===== config.mk =====
export PLATFORM = ihp-sg13g2
export DESIGN_NAME = alu_control_unit
export DESIGN_NICKNAME = d
export VERILOG_FILES = /design/src/rtl/alu_control_unit.sv
export SDC_FILE = /design/constraint.sdc
export NUM_CORES = 1
export LEC_CHECK = 0
export ABC_CLOCK_PERIOD_IN_PS = 3600
export BUFFER_PORTS_ARGS = -buffer_cell sg13g2_buf_2
export CAP_MARGIN = 15
export CORE_ASPECT_RATIO = 1.25
export CORE_MARGIN = 20
export CORE_UTILIZATION = 61
export CTS_CLUSTER_SIZE = 5
export DETAILED_ROUTE_END_ITERATION = 8
export GPL_ROUTABILITY_DRIVEN = 1
export PLACE_DENSITY = 0.86
export RECOVER_POWER = 25
export SLEW_MARGIN = 20
export SYNTH_ARGS = -nofsm -noshare
export SYNTH_HDL_FRONTEND = slang
export SYNTH_SLANG_ARGS = --single-unit

===== constraint.sdc =====
create_clock -name clk -period 3.6 [get_ports clk]
set_input_delay 0.72 -clock clk [delete_from_list [all_inputs] [get_ports clk]]
set_output_delay 0.72 -clock clk [all_outputs]
set_load 0.005 [all_outputs]

===== src/rtl/alu_control_unit.sv =====
// alu_control_unit: multi-cycle fetch/decode/execute sequencer for the 8-bit ALU datapath.
// Owns the program counter, instruction register and compare flag; outputs decode from state and IR.
module alu_control_unit #(
    parameter logic [7:0] PC_RESET = 8'h00
) (
    input  logic        clk,
    input  logic        rst_n,
    output logic        instr_req,
    input  logic        instr_valid,
    input  logic [15:0] instr_data,
    output logic [7:0]  pc,
    output logic [3:0]  alu_opcode,
    output logic        alu_src,
    output logic        alu_b_sel,
    input  logic        alu_compare,
    output logic [1:0]  rf_addr_a,
    output logic [1:0]  rf_addr_b,
    output logic        rf_we,
    output logic [1:0]  rf_waddr,
    output logic        rf_wsel,
    output logic        dmem_req,
    output logic        dmem_we,
    input  logic        dmem_ready,
    output logic        halted
);

    typedef enum logic [2:0] {
        ST_IDLE    = 3'd0,
        ST_FETCH   = 3'd1,
        ST_DECODE  = 3'd2,
        ST_EXECUTE = 3'd3,
        ST_MEM     = 3'd4,
        ST_WB      = 3'd5,
        ST_HALT    = 3'd6
    } state_e;

    localparam logic [3:0] OP_XOR   = 4'h4;
    localparam logic [3:0] OP_CMP   = 4'h5;
    localparam logic [3:0] OP_LOAD  = 4'h6;
    localparam logic [3:0] OP_STORE = 4'h7;
    localparam logic [3:0] OP_BEQ   = 4'h8;
    localparam logic [3:0] OP_JMP   = 4'h9;
    localparam logic [3:0] OP_HALT  = 4'hF;

    state_e      state_q, state_d;
    logic [7:0]  pc_q, pc_d;
    logic [15:0] ir_q, ir_d;
    logic        flag_q, flag_d;

    logic [3:0]  ir_op_s;
    logic [1:0]  ir_rd_s;
    logic [1:0]  ir_rs_s;
    logic [7:0]  ir_imm_s;
    logic [1:0]  addr_a_s;
    logic [1:0]  addr_b_s;

    // Register-writing arithmetic/logic ops (ADD..XOR)
    function automatic logic op_is_alu(input logic [3:0] op);
        return (op <= OP_XOR);
    endfunction

    function automatic logic op_is_mem(input logic [3:0] op);
        return (op == OP_LOAD) || (op == OP_STORE);
    endfunction

    // Ops that need the ALU evaluating in EXECUTE (ALU ops, CMP, address generation)
    function automatic logic op_uses_alu(input logic [3:0] op);
        return (op <= OP_STORE);
    endfunction

    assign ir_op_s  = ir_q[15:12];
    assign ir_rd_s  = ir_q[11:10];
    assign ir_rs_s  = ir_q[9:8];
    assign ir_imm_s = ir_q[7:0];
    assign pc       = pc_q;

    // Memory ops read the base from rs on port A; STORE reads its data from rd on port B
    assign addr_a_s = op_is_mem(ir_op_s) ? ir_rs_s : ir_rd_s;
    assign addr_b_s = (ir_op_s == OP_STORE) ? ir_rd_s : ir_rs_s;

    // State, program counter, instruction register and compare flag
    always_ff @(posedge clk or negedge rst_n) begin
        if (!rst_n) begin
            state_q <= ST_IDLE;
            pc_q    <= PC_RESET;
            ir_q    <= 16'h0000;
            flag_q  <= 1'b0;
        end else begin
            state_q <= state_d;
            pc_q    <= pc_d;
            ir_q    <= ir_d;
            flag_q  <= flag_d;
        end
    end

    // Next-state and architectural register updates
    always_comb begin
        state_d = state_q;
        pc_d    = pc_q;
        ir_d    = ir_q;
        flag_d  = flag_q;
        case (state_q)
            ST_IDLE: begin
                state_d = ST_FETCH;
            end
            ST_FETCH: begin
                if (instr_valid) begin
                    ir_d    = instr_data;
                    pc_d    = pc_q + 8'd1;
                    state_d = ST_DECODE;
                end else begin
                    state_d = ST_FETCH;
                end
            end
            ST_DECODE: begin
                state_d = (ir_op_s == OP_HALT) ? ST_HALT : ST_EXECUTE;
            end
            ST_EXECUTE: begin
                case (ir_op_s)
                    OP_CMP: begin
                        flag_d  = alu_compare;
                        state_d = ST_FETCH;
                    end
                    OP_LOAD, OP_STORE: begin
                        state_d = ST_MEM;
                    end
                    OP_BEQ: begin
                        // pc_q already points past the branch, so the offset is relative to the next instruction
                        pc_d    = flag_q ? (pc_q + ir_imm_s) : pc_q;
                        state_d = ST_FETCH;
                    end
                    OP_JMP: begin
                        pc_d    = ir_imm_s;
                        state_d = ST_FETCH;
                    end
                    default: begin
                        state_d = op_is_alu(ir_op_s) ? ST_WB : ST_FETCH;
                    end
                endcase
            end
            ST_MEM: begin
                if (dmem_ready) begin
                    state_d = (ir_op_s == OP_LOAD) ? ST_WB : ST_FETCH;
                end else begin
                    state_d = ST_MEM;
                end
            end
            ST_WB: begin
                state_d = ST_FETCH;
            end
            ST_HALT: begin
                state_d = ST_HALT;
            end
            default: begin
                state_d = ST_IDLE;
            end
        endcase
    end

    // Datapath control decoded from state and IR; everything idles at 0 outside its phase
    always_comb begin
        instr_req  = 1'b0;
        alu_opcode = 4'h0;
        alu_src    = 1'b0;
        alu_b_sel  = 1'b0;
        rf_addr_a  = 2'b00;
        rf_addr_b  = 2'b00;
        rf_we      = 1'b0;
        rf_waddr   = 2'b00;
        rf_wsel    = 1'b0;
        dmem_req   = 1'b0;
        dmem_we    = 1'b0;
        halted     = 1'b0;
        case (state_q)
            ST_IDLE: begin
                instr_req = 1'b0;
            end
            ST_FETCH: begin
                instr_req = 1'b1;
            end
            ST_DECODE: begin
                rf_addr_a = addr_a_s;
                rf_addr_b = addr_b_s;
            end
            ST_EXECUTE: begin
                rf_addr_a  = addr_a_s;
                rf_addr_b  = addr_b_s;
                alu_opcode = ir_op_s;
                alu_src    = op_uses_alu(ir_op_s);
                alu_b_sel  = op_is_mem(ir_op_s);
            end
            ST_MEM: begin
                rf_addr_a  = addr_a_s;
                rf_addr_b  = addr_b_s;
                alu_opcode = ir_op_s;
                alu_src    = 1'b1;
                alu_b_sel  = 1'b1;
                dmem_req   = 1'b1;
                dmem_we    = (ir_op_s == OP_STORE);
            end
            ST_WB: begin
                rf_addr_a  = addr_a_s;
                rf_addr_b  = addr_b_s;
                rf_we      = 1'b1;
                rf_waddr   = ir_rd_s;
                rf_wsel    = (ir_op_s == OP_LOAD);
                alu_src    = op_is_alu(ir_op_s);
                alu_opcode = op_is_alu(ir_op_s) ? ir_op_s : 4'h0;
            end
            ST_HALT: begin
                halted = 1'b1;
            end
            default: begin
                halted = 1'b0;
            end
        endcase
    end

endmodule


# == Word level (Yosys, flattened, before mapping) ==
# Cells that the tools add are included.
# totals
ff_bits,28
elab_cells,60
out_inout_bits,26
inputBits,21
# op_classes
n_lt_le_gt_ge,2
addsub,2
muxes,26
reduce_logical,11
eq_ne,15
# op_table
operator,count
$pmux 8 s2,2
$pmux 3 s6,1
$mux 8,2
$eq 4x3->1 const B,3
$eq 4x4->1 const B,3
$mux 2,6
$mux 3,4
$eq 3x3->1 const B,3
$add 8x1->8 const B,1
$add 8x8->8,1
$le 4x3->1 const B,2
$pmux 4 s2,1
$eq 3x2->1 const B,2
$mux 1,6
$pmux 3 s2,1
$reduce_or 2->1,3
$mux 4,1
$reduce_and 2->1,2
$reduce_and 4->1,1
$reduce_or 4->1,1
$eq 3x1->1 const B,1
$logic_not 3->1,1
$ne 3x1->1 const B,1
$ne 3x3->1 const B,1
6 further kinds,6

# == Logic depth before layout (Yosys ltp) ==
# Gate-level depths: netlist of run 1.
# logic_depth
word_depth,4
ltp_mapped,9
depth_no_buf,8

# == Least setup slack after synthesis of run 1 ==
# OpenSTA, ideal clock, no wires.
# synth_path
path_type,reg-to-output
from,reg ir_q[15]
to,out rf_addr_b[0]
arrival_time_ns,0.810
n_path_buf,1
required_ns,2.880
path_stages_with_launch,7
slack_ns,2.070
path_cell_list,dfrbpq_1 -> buf_2 -> inv_4 -> nand3_1 -> nor2_1 -> mux2_1 -> and2_1
# synth_between
elab_chain_cells,3
# synth_rtl
element,line_no,text
start: declaration,47,"logic [15:0] ir_q, ir_d;"
start signal: assignment,91,ir_q <= ir_d;
$eq 4x3->1,79,assign addr_b_s = (ir_op_s == OP_STORE) ? ir_rd_s : ir_rs_s;
$mux 2,79,
$mux 2,174,case (state_q)
end: declaration,17,"output logic [1:0] rf_addr_b,"
# Every way passes these cells.

# == Worst setup path in the final report of run 1 ==
# layout_path
from,reg ir_q[13]
to,out rf_addr_b[1]
# Same word-level chain as after synthesis.

==> results of run 1 <==
cells by family after synthesis:
family / count (synthesis) / share of synthesized area (%)
XOR/XNOR: 8 / 3.08
flip-flops: 28 / 36.4
AND/OR/NAND/NOR: 103 / 25.0
AO/OA/AOI/OAI: 69 / 18.4
multiplexers: 18 / 8.72
buffers and inverters: 30 / 8.34
power groups by stage:
stage               combinational (mW)  clock, mW  sequential (mW)
global route                     0.970      0.127            0.754
CTS                              0.877      0.117            0.738
global placement                 0.846          0            0.740
floorplan                        0.715          0            0.709
finish                           0.877      0.116            0.739
detailed placement               0.870          0            0.742
cell usage in the layout, fill, tap and decap left out, types with 3 or more instances in the layout:
cell	n
a21o_1	3
xor2_1	4
xnor2_1	4
inv_1	15
nor2b_1	4
a22oi_1	10
dfrbpq_1	28
nand3_1	9
nor4_1	3
and2_1	9
or2_1	5
buf_2	45
buf_4	5
nand2_1	29
nand2b_1	6
o21ai_1	35
and3_1	4
a221oi_1	5
a21oi_1	14
buf_1	21
nor2_1	17
nor3_1	5
mux2_1	17
metrics by stage:
step           setup WS [ns]  cells  cell area [um^2]
2_1_floorplan           2.07    256              3760
5_1_grt                 1.60    314              4180
3_5_place_dp            1.89    309              4110
6_report                1.66    314              4180
3_3_place_gp            1.92    309              4110
4_1_cts                 1.68    314              4190
final timing paths:
kind,slack (ns),cells past startpoint,startpoint,to
setup / recovery,1.66,5,ir_q[13],rf_addr_b[1]
max in group asynchronous,2.25,4,rst_n,ir_q[14]
min in group asynchronous,0.77,1,rst_n,ir_q[10]
hold reg to reg,0.30,2,pc[3],pc[3]
hold / removal,0.30,2,pc[3],pc[3]
setup reg to reg,2.10,8,ir_q[0],pc[7]
final cells by class:
type,count,area (um^2),share of cell area (%)
Clock buffer,5,72.6,1.73
Timing Repair Buffer,66,561,13.4
Inverter,17,99.8,2.39
Multi-Input combinational cell,198,2080,49.7
Sequential cell,28,1370,32.8
metal layers:
metal	global-route usage, %	vias to the layer above	part of all wire (%)
Metal5	0	-	0
Metal2	21.8	903	55
Metal3	10.4	84	40
Metal1	-	1041	-
Metal4	0.140	0	4.5
registers in the layout (all words and copies together), names as in the netlist:
name / flops
ir_q: 16
pc: 8
state_q: 3
flag_q: 1
worst min-delay path: stages (launching register included):
cell	delay [ns]
dfrbpq_1	0.19
a21oi_1	0.05
nor2_1	0.03
==> flow_summary.ini, run 1 <==
[detailed_routing]
first_pass_iters = 4
routed_via_density = 6.46
drtAntennaViolNets = 0
drt-metal2-wl_mm = 4.18
routed_wl_mm = 7.55
via_count = 2028
wl_per_cell_um = 24.0
wl_metal4_um = 343
drt_iter0_markers = 149
remaining_drc_errors = 0
wl_metal3_mm = 3.03

[yosys]
synthCells = 256
synth-seq-cells = 28
ys.flop_type = dfrbpq_1
synthMostInstantiatedCell = o21ai_1
synth.avg_cell_area_um2 = 14.7
synth.distinct_cells = 38
yosysTopAreaCellShare_pct = 36.4
synth_area_um2 = 3760
ys_top_cells_by_count = 35 x o21ai_1, 29 x nand2_1, 28 x dfrbpq_1
synth.top_cells.by_area = dfrbpq_1 36%, o21ai_1 8.4%, mux2_1 8.2%, nand2_1 5.6%, a21oi_1 3.4%
syn_nets = 277
yosysTopAreaCell = dfrbpq_1
ys_seq_area_share_pct = 36.4
synth_warnings = 1

[clock_tree]
insertion_delay_ns = 0.20
ctsLongestPathBuffers = 2
htreeDepth = 2
holdBufCountCts = 0
postCtsResizedCells = 0
cts.clk_slew.worst_paths_ns = 0.05
cts_buffers = 5
cts_setup_buffers = 0
cts_root_buffer = buf_4
cts_tree = done
numClockSinks = 28

[floorplan]
start_util_pct = 64.6
core_um2 = 5830
die_h_um = 128
io_pins = 47
row_count = 22
die_w_um = 110
die_area_um2 = 14100
taps = 0

[global_routing]
antenna_found_initial = 0
grt_start_max_net_pins = 9
grt_pass1_wl_mm = 12.2
grt_pass1_vias = 1953
grt_util_all_layers_pct = 7.65
overflow = 0

[power_and_ir_drop]
clockPowerShare_pct = 6.7
p_leak_nw = 122
p_seq_share_pct = 42.7
switching_share_pct = 37.3
p_per_area_nw_per_um2 = 414
p_switching_uw = 646
peakVddDrop_mv = 3.06
comb_power_share_pct = 50.7
p_int_mw = 1.09
power_mw = 1.73

[sta]
setup_viol = 0
fin_worst_skew_ns = 0.00613
fin_tns_setup_ns = 0
grt_setup_unrepaired = false
hold_viol_final = 0
hold_slack_ns = 0.301
max_freq_ghz = 0.514
slew_violations = 0
worst_slew_pin_slew_ns = 0.297
fin_crit_sh_pct = 54.0
slew_headroom_pct = 88.1
drv_fanout = 0
fin_crit_ns = 1.94

[finish]
n_fill_cell = 302
nNetsFinal = 337
fin_util_pct = 71.8
drive_gt1_share_pct = 19.7
area_growth_pct = 11.1
diodes = 0

[placement]
port_buffers = 46
dpl.hpwl_mm = 6.06
gp_congestion = 0.530

[setup_path]
cp_top_family = simple AND/OR/NAND/NOR gates
worstSetupEndpointType = primary output
start_kind = register
cpPeakStageDelay_ns = 0.28
required_ns = 2.88
cp.arrival_ns = 1.22
crit_buf_inv = 1
crit_type = reg -> out
crit_fanout = 8
crit_slowest_cell = dfrbpq_1
crit_chain = nand3_1, nor2_1, mux2_1, and2_1, buf_2

[status]
outcome = complete, no violations

[hold_path]
min_path_type = reg -> reg

[flow_run]
drv_cap = 0
Power figures use the tool's default switching activity.
==> run 2: changes to the inputs <==
Settings changed: ABC_CLOCK_PERIOD_IN_PS 3600 to 1900, CORE_UTILIZATION 61 to 56, PLACE_DENSITY 0.86 to 0.79.
Clock period 3.6 ns to 1.9 ns, I/O delays scaled along.
==> run 2 against run 1 <==
Register-to-register slack got worse by 1.7 ns. Non-clock buffer count unchanged. Power increased by 89%. Critical path type unchanged. Clock power increased by 95%. Routed wire length decreased by 0.19%. Die area increased by 5.9%. Sequential cell count unchanged.
==> flow_summary.ini, run 2 (synthesized netlist as in run 1, its figures left out) <==
[clock_tree]
htreeDepth = 2
holdBufCountCts = 0
cts_root_buffer = buf_4
postCtsResizedCells = 0
numClockSinks = 28
cts_buffers = 5
cts.clk_slew.worst_paths_ns = 0.05
cts_setup_buffers = 0
cts_tree = done
insertion_delay_ns = 0.20
ctsLongestPathBuffers = 2

[detailed_routing]
via_count = 1989
drtAntennaViolNets = 0
drt_iter0_markers = 108
first_pass_iters = 4
wl_per_cell_um = 24.0
remaining_drc_errors = 0
routed_wl_mm = 7.54
routed_via_density = 6.33

[sta]
slew_headroom_pct = 88.1
hold_viol_final = 0
drv_fanout = 0
fin_worst_skew_ns = 0.00430
fin_tns_setup_ns = 0
hold_slack_ns = 0.307
max_freq_ghz = 0.618
setup_viol = 0
grt_setup_unrepaired = false
fin_crit_ns = 1.62
worst_slew_pin_slew_ns = 0.299
fin_crit_sh_pct = 85.2
slew_violations = 0

[placement]
placed_area_um2 = 4120
port_buffers = 46
gp_congestion = 0.530
dpl.hpwl_mm = 5.94

[finish]
n_fill_cell = 346
drive_gt1_share_pct = 20.1
top_register = ir_q
final_cell_area_um2 = 4190
nNetsFinal = 337
diodes = 0
largest_register_ffs = 16
multi_input_area_um2 = 2080
layout_common_cells = 46 x buf_2, 35 x o21ai_1, 29 x nand2_1
area_growth_pct = 11.2
ff_latch_area_um2 = 1370
layout_commonest_cell = buf_2

[floorplan]
start_util_pct = 59.4
io_pins = 47
die_area_um2 = 14900
die_h_um = 132
die_w_um = 113
row_count = 23
taps = 0
core_um2 = 6340

[global_routing]
overflow = 0
grt_start_max_net_pins = 9
antenna_found_initial = 0
grt_pass1_wl_mm = 12.1
grt_util_all_layers_pct = 7.23
grt_pass1_vias = 1946

[setup_path]
crit_chain = nor2b_1, nand2_1, buf_1, o21ai_1, buf_2
crit_slowest_cell = dfrbpq_1
worstSetupEndpointType = primary output
required_ns = 1.52
r2r_cells = 8
cpPeakStageDelay_ns = 0.27
reg2reg_from = ir_q[0]
cp.arrival_ns = 1.24
crit_fanout = 8
crit_buf_inv = 2
start_kind = register
r2r-end = pc[7]
crit_type = reg -> out
cp_top_family = simple AND/OR/NAND/NOR gates
r2r_slack_ns = 0.44

[power_and_ir_drop]
power_mw = 3.27
p_leak_nw = 154
p_per_area_nw_per_um2 = 782
peakVddDrop_mv = 6.20

[hold_path]
hold_path_depth = 2
min_from = pc[3]
worstHoldEndpoint = pc[3]
min_path_type = reg -> reg

[flow_run]
drv_cap = 0

[status]
outcome = complete, no violations
run 2: power by group:
group / switching, mW / internal, mW
Combinational: 0.865 / 0.778
Clock: 0.128 / 0.0976
Sequential: 0.222 / 1.18
run 2: through the flow:
stage | util (%) | cells | worst slack, ns
floorplan | - | 256 | 0.589
global placement | 64.9 | 309 | 0.492
detailed placement | 64.9 | 309 | 0.470
CTS | 66.0 | 314 | 0.269
global route | 66.0 | 314 | 0.121
finish | 66.0 | 314 | 0.281
run 2: routing by layer:
metal   vias up  track usage [%]  wire [um]  part of all wire [%]
Metal1     1038                -          -                     -
Metal2      893             19.5       4180                    55
Metal3       58             10.3       3030                    40
Metal4        0           0.0950        320                   4.2
Metal5        -                0          0                     0
run 2: worst max-delay path by stage:
stage / startpoint / to / slack [ns] / depth (start not counted)
after detailed placement: ir_q[0] / pc[7] / 0.47 / 8
after floorplan: pc[0] / pc[7] / 0.59 / 9
after global routing: state_q[0] / alu_b_sel / 0.12 / 5
after global placement: pc[0] / pc[7] / 0.49 / 8
after CTS: state_q[0] / alu_b_sel / 0.27 / 5
final: state_q[0] / alu_b_sel / 0.28 / 5
run 2: final cells by class:
type	count	area share [%]
multi-input combinational	198	49.7
clock buffer	5	1.73
inverter	17	2.38
timing repair buffer	66	13.4
sequential	28	32.8
run 2: tightest hold or removal path, delay by kind of cell, from the launching register on:
kind,cells,cell delay [ns]
AOI/OAI and AO/OA,1,0.05
DFF,1,0.20
and+or+nand+nor,1,0.03
==> run 3: changes to the inputs <==
Settings changed: ABC_CLOCK_PERIOD_IN_PS 1900 to 1400, CORE_UTILIZATION 56 to 51, PLACE_DENSITY 0.79 to 0.76.
Clock period 1.9 ns to 1.4 ns, I/O delays scaled along.
==> run 3 against run 2 <==
Critical path depth grew 3. Worst hold slack lost 0.065 ns. Routed wire length grew 3.5%. Sequential cell count is the same. Count of clock-buffer cells in the layout is the same. Cell count grew 6.1%. Utilization shrank 2.8 points. Clock power grew 35%. Sequential share of layout area shrank 1.0 points. First-iteration DRC count grew 69%. Sequential power grew 35%. Power grew 41%. Critical path type is now reg -> reg. Largest cell class unchanged.
==> flow_summary.ini, run 3 (synthesized netlist as in run 1, its figures left out) <==
[status]
outcome = complete, no violations

[setup_path]
required_ns = 1.48
reg2reg_from = pc[0]
cpPeakStageDelay_ns = 0.21
crit_slowest_cell = dfrbpq_2
crit_fanout = 5
start_kind = register
r2r_slack_ns = 0.04
cp.arrival_ns = 1.44
worstSetupEndpointType = register
r2r_cells = 8
crit_buf_inv = 1
crit_chain = a21o_2, nand3_1, and4_1, nor3_2, buf_2, mux2_1, a221oi_1, o21ai_1
cp_top_family = simple AND/OR/NAND/NOR gates
crit_type = reg -> reg
r2r-end = pc[5]

[detailed_routing]
first_pass_iters = 4
remaining_drc_errors = 0
wl_metal3_mm = 3.39
wl_metal4_um = 266
routed_via_density = 6.16
via_count = 2051
routed_wl_mm = 7.80
drt_iter0_markers = 183
drt-metal2-wl_mm = 4.15
wl_per_cell_um = 23.4
drtAntennaViolNets = 0

[floorplan]
start_util_pct = 54.4
io_pins = 47
taps = 0
die_area_um2 = 15900
row_count = 24
die_w_um = 117
core_um2 = 6920
die_h_um = 136

[clock_tree]
numClockSinks = 28
cts_root_buffer = buf_4
ctsLongestPathBuffers = 2
insertion_delay_ns = 0.20
cts_buffers = 5
cts_tree = done
cts.clk_slew.worst_paths_ns = 0.05
htreeDepth = 2

[global_routing]
grt_util_all_layers_pct = 6.81
grt_pass1_vias = 2003
grt_pass1_wl_mm = 12.3
antenna_found_initial = 0
grt_start_max_net_pins = 9
overflow = 0

[power_and_ir_drop]
p_leak_nw = 177
peakVddDrop_mv = 6.87
p_per_area_nw_per_um2 = 1050

[sta]
drv_fanout = 0
fin_worst_skew_ns = 0.00568
worst_slew_pin_slew_ns = 0.278
hold_viol_final = 0
fin_crit_sh_pct = 96.8
fin_crit_ns = 1.36
setup_viol = 0
max_freq_ghz = 0.738
slew_headroom_pct = 88.9
grt_setup_unrepaired = true
slew_violations = 0

[finish]
fin_cells = 333
fin_util_pct = 63.2
layout_commonest_cell = buf_2
n_fill_cell = 392
nNetsFinal = 356
area_growth_pct = 16.1
layout_common_cells = 52 x buf_2, 35 x o21ai_1, 33 x buf_1
drive_gt1_share_pct = 24.9
top_register = ir_q
largest_register_ffs = 16
ff_latch_area_um2 = 1390
multi_input_area_um2 = 2100
diodes = 0

[hold_path]
worstHoldEndpoint = ir_q[15]
min_path_type = in -> reg
hold_path_depth = 3
min_from = instr_data[15]

[placement]
place_inst = 322
dpl.hpwl_mm = 6.27
gp_congestion = 0.544
port_buffers = 46

[flow_run]
drv_cap = 0
-- run 3: cell types whose count changed in the layout (fill, tap and decap cells not counted), sizes merged --
cell	delta
buf	+19
-- run 3: worst max-delay path by stage --
stage / startpoint / to / slack [ns] / depth (start not counted)
2_1_floorplan: pc[0] / pc[7] / 0.09 / 9
3_3_place_gp: ir_q[0] / pc[7] / 0.06 / 8
3_5_place_dp: ir_q[0] / pc[7] / 0.02 / 8
4_1_cts: ir_q[0] / pc[7] / 0.009 / 8
5_1_grt: ir_q[15] / rf_addr_b[1] / -0.02 / 6
6_report: pc[0] / pc[5] / 0.04 / 8
-- run 3: what timing repair did --
item                                    CTS  global route
hold buffers                              0             0
endpoints found under the hold margin     0             0
resized for setup                         3            12
pin swaps                                 0             8
setup buffers                             0             6
endpoints found under the setup margin    4            14
gates cloned                              0             0
-- run 3: cell type report --
class | instances | area share, %
multi-input combinational | 198 | 48.0
sequential | 28 | 31.7
timing repair buffer | 85 | 16.3
inverter | 17 | 2.28
clock buffer | 5 | 1.66
-- run 3: where the power goes --
part	switching [mW]	internal [mW]
combinational	1.25	1.14
sequential	0.278	1.63
clock	0.172	0.133
total	1.70	2.91
-- run 3: per-stage QoR --
stage / total power [mW] / worst slack, ns / TNS, ns / cell area, um^2 / hold WS (ns)
after detailed placement: 4.22 / 0.0218 / 0 / 4220 / 0.311
after floorplan: 3.66 / 0.0892 / 0 / 3760 / 0.279
after CTS: 4.53 / 0.00899 / 0 / 4300 / 0.233
after global placement: 4.15 / 0.0569 / 0 / 4220 / 0.288
after global routing: 4.92 / -0.0156 / -0.0264 / 4370 / 0.238
final: 4.61 / 0.0447 / 0 / 4370 / 0.243
-- run 3: layer usage --
layer	vias to the layer above	GRT usage (%)	part of all wire [%]
Metal2	924	18.2	53
Metal5	-	0	0
Metal3	42	10.2	43
Metal1	1085	-	-
Metal4	0	0	3.4
-- run 3: tightest hold or removal path, delay by kind of cell --
family,cells,cell delay (ns)
AOI/OAI and AO/OA,1,0.04
buffers and inverters,1,0.06
and+or+nand+nor,1,0.03
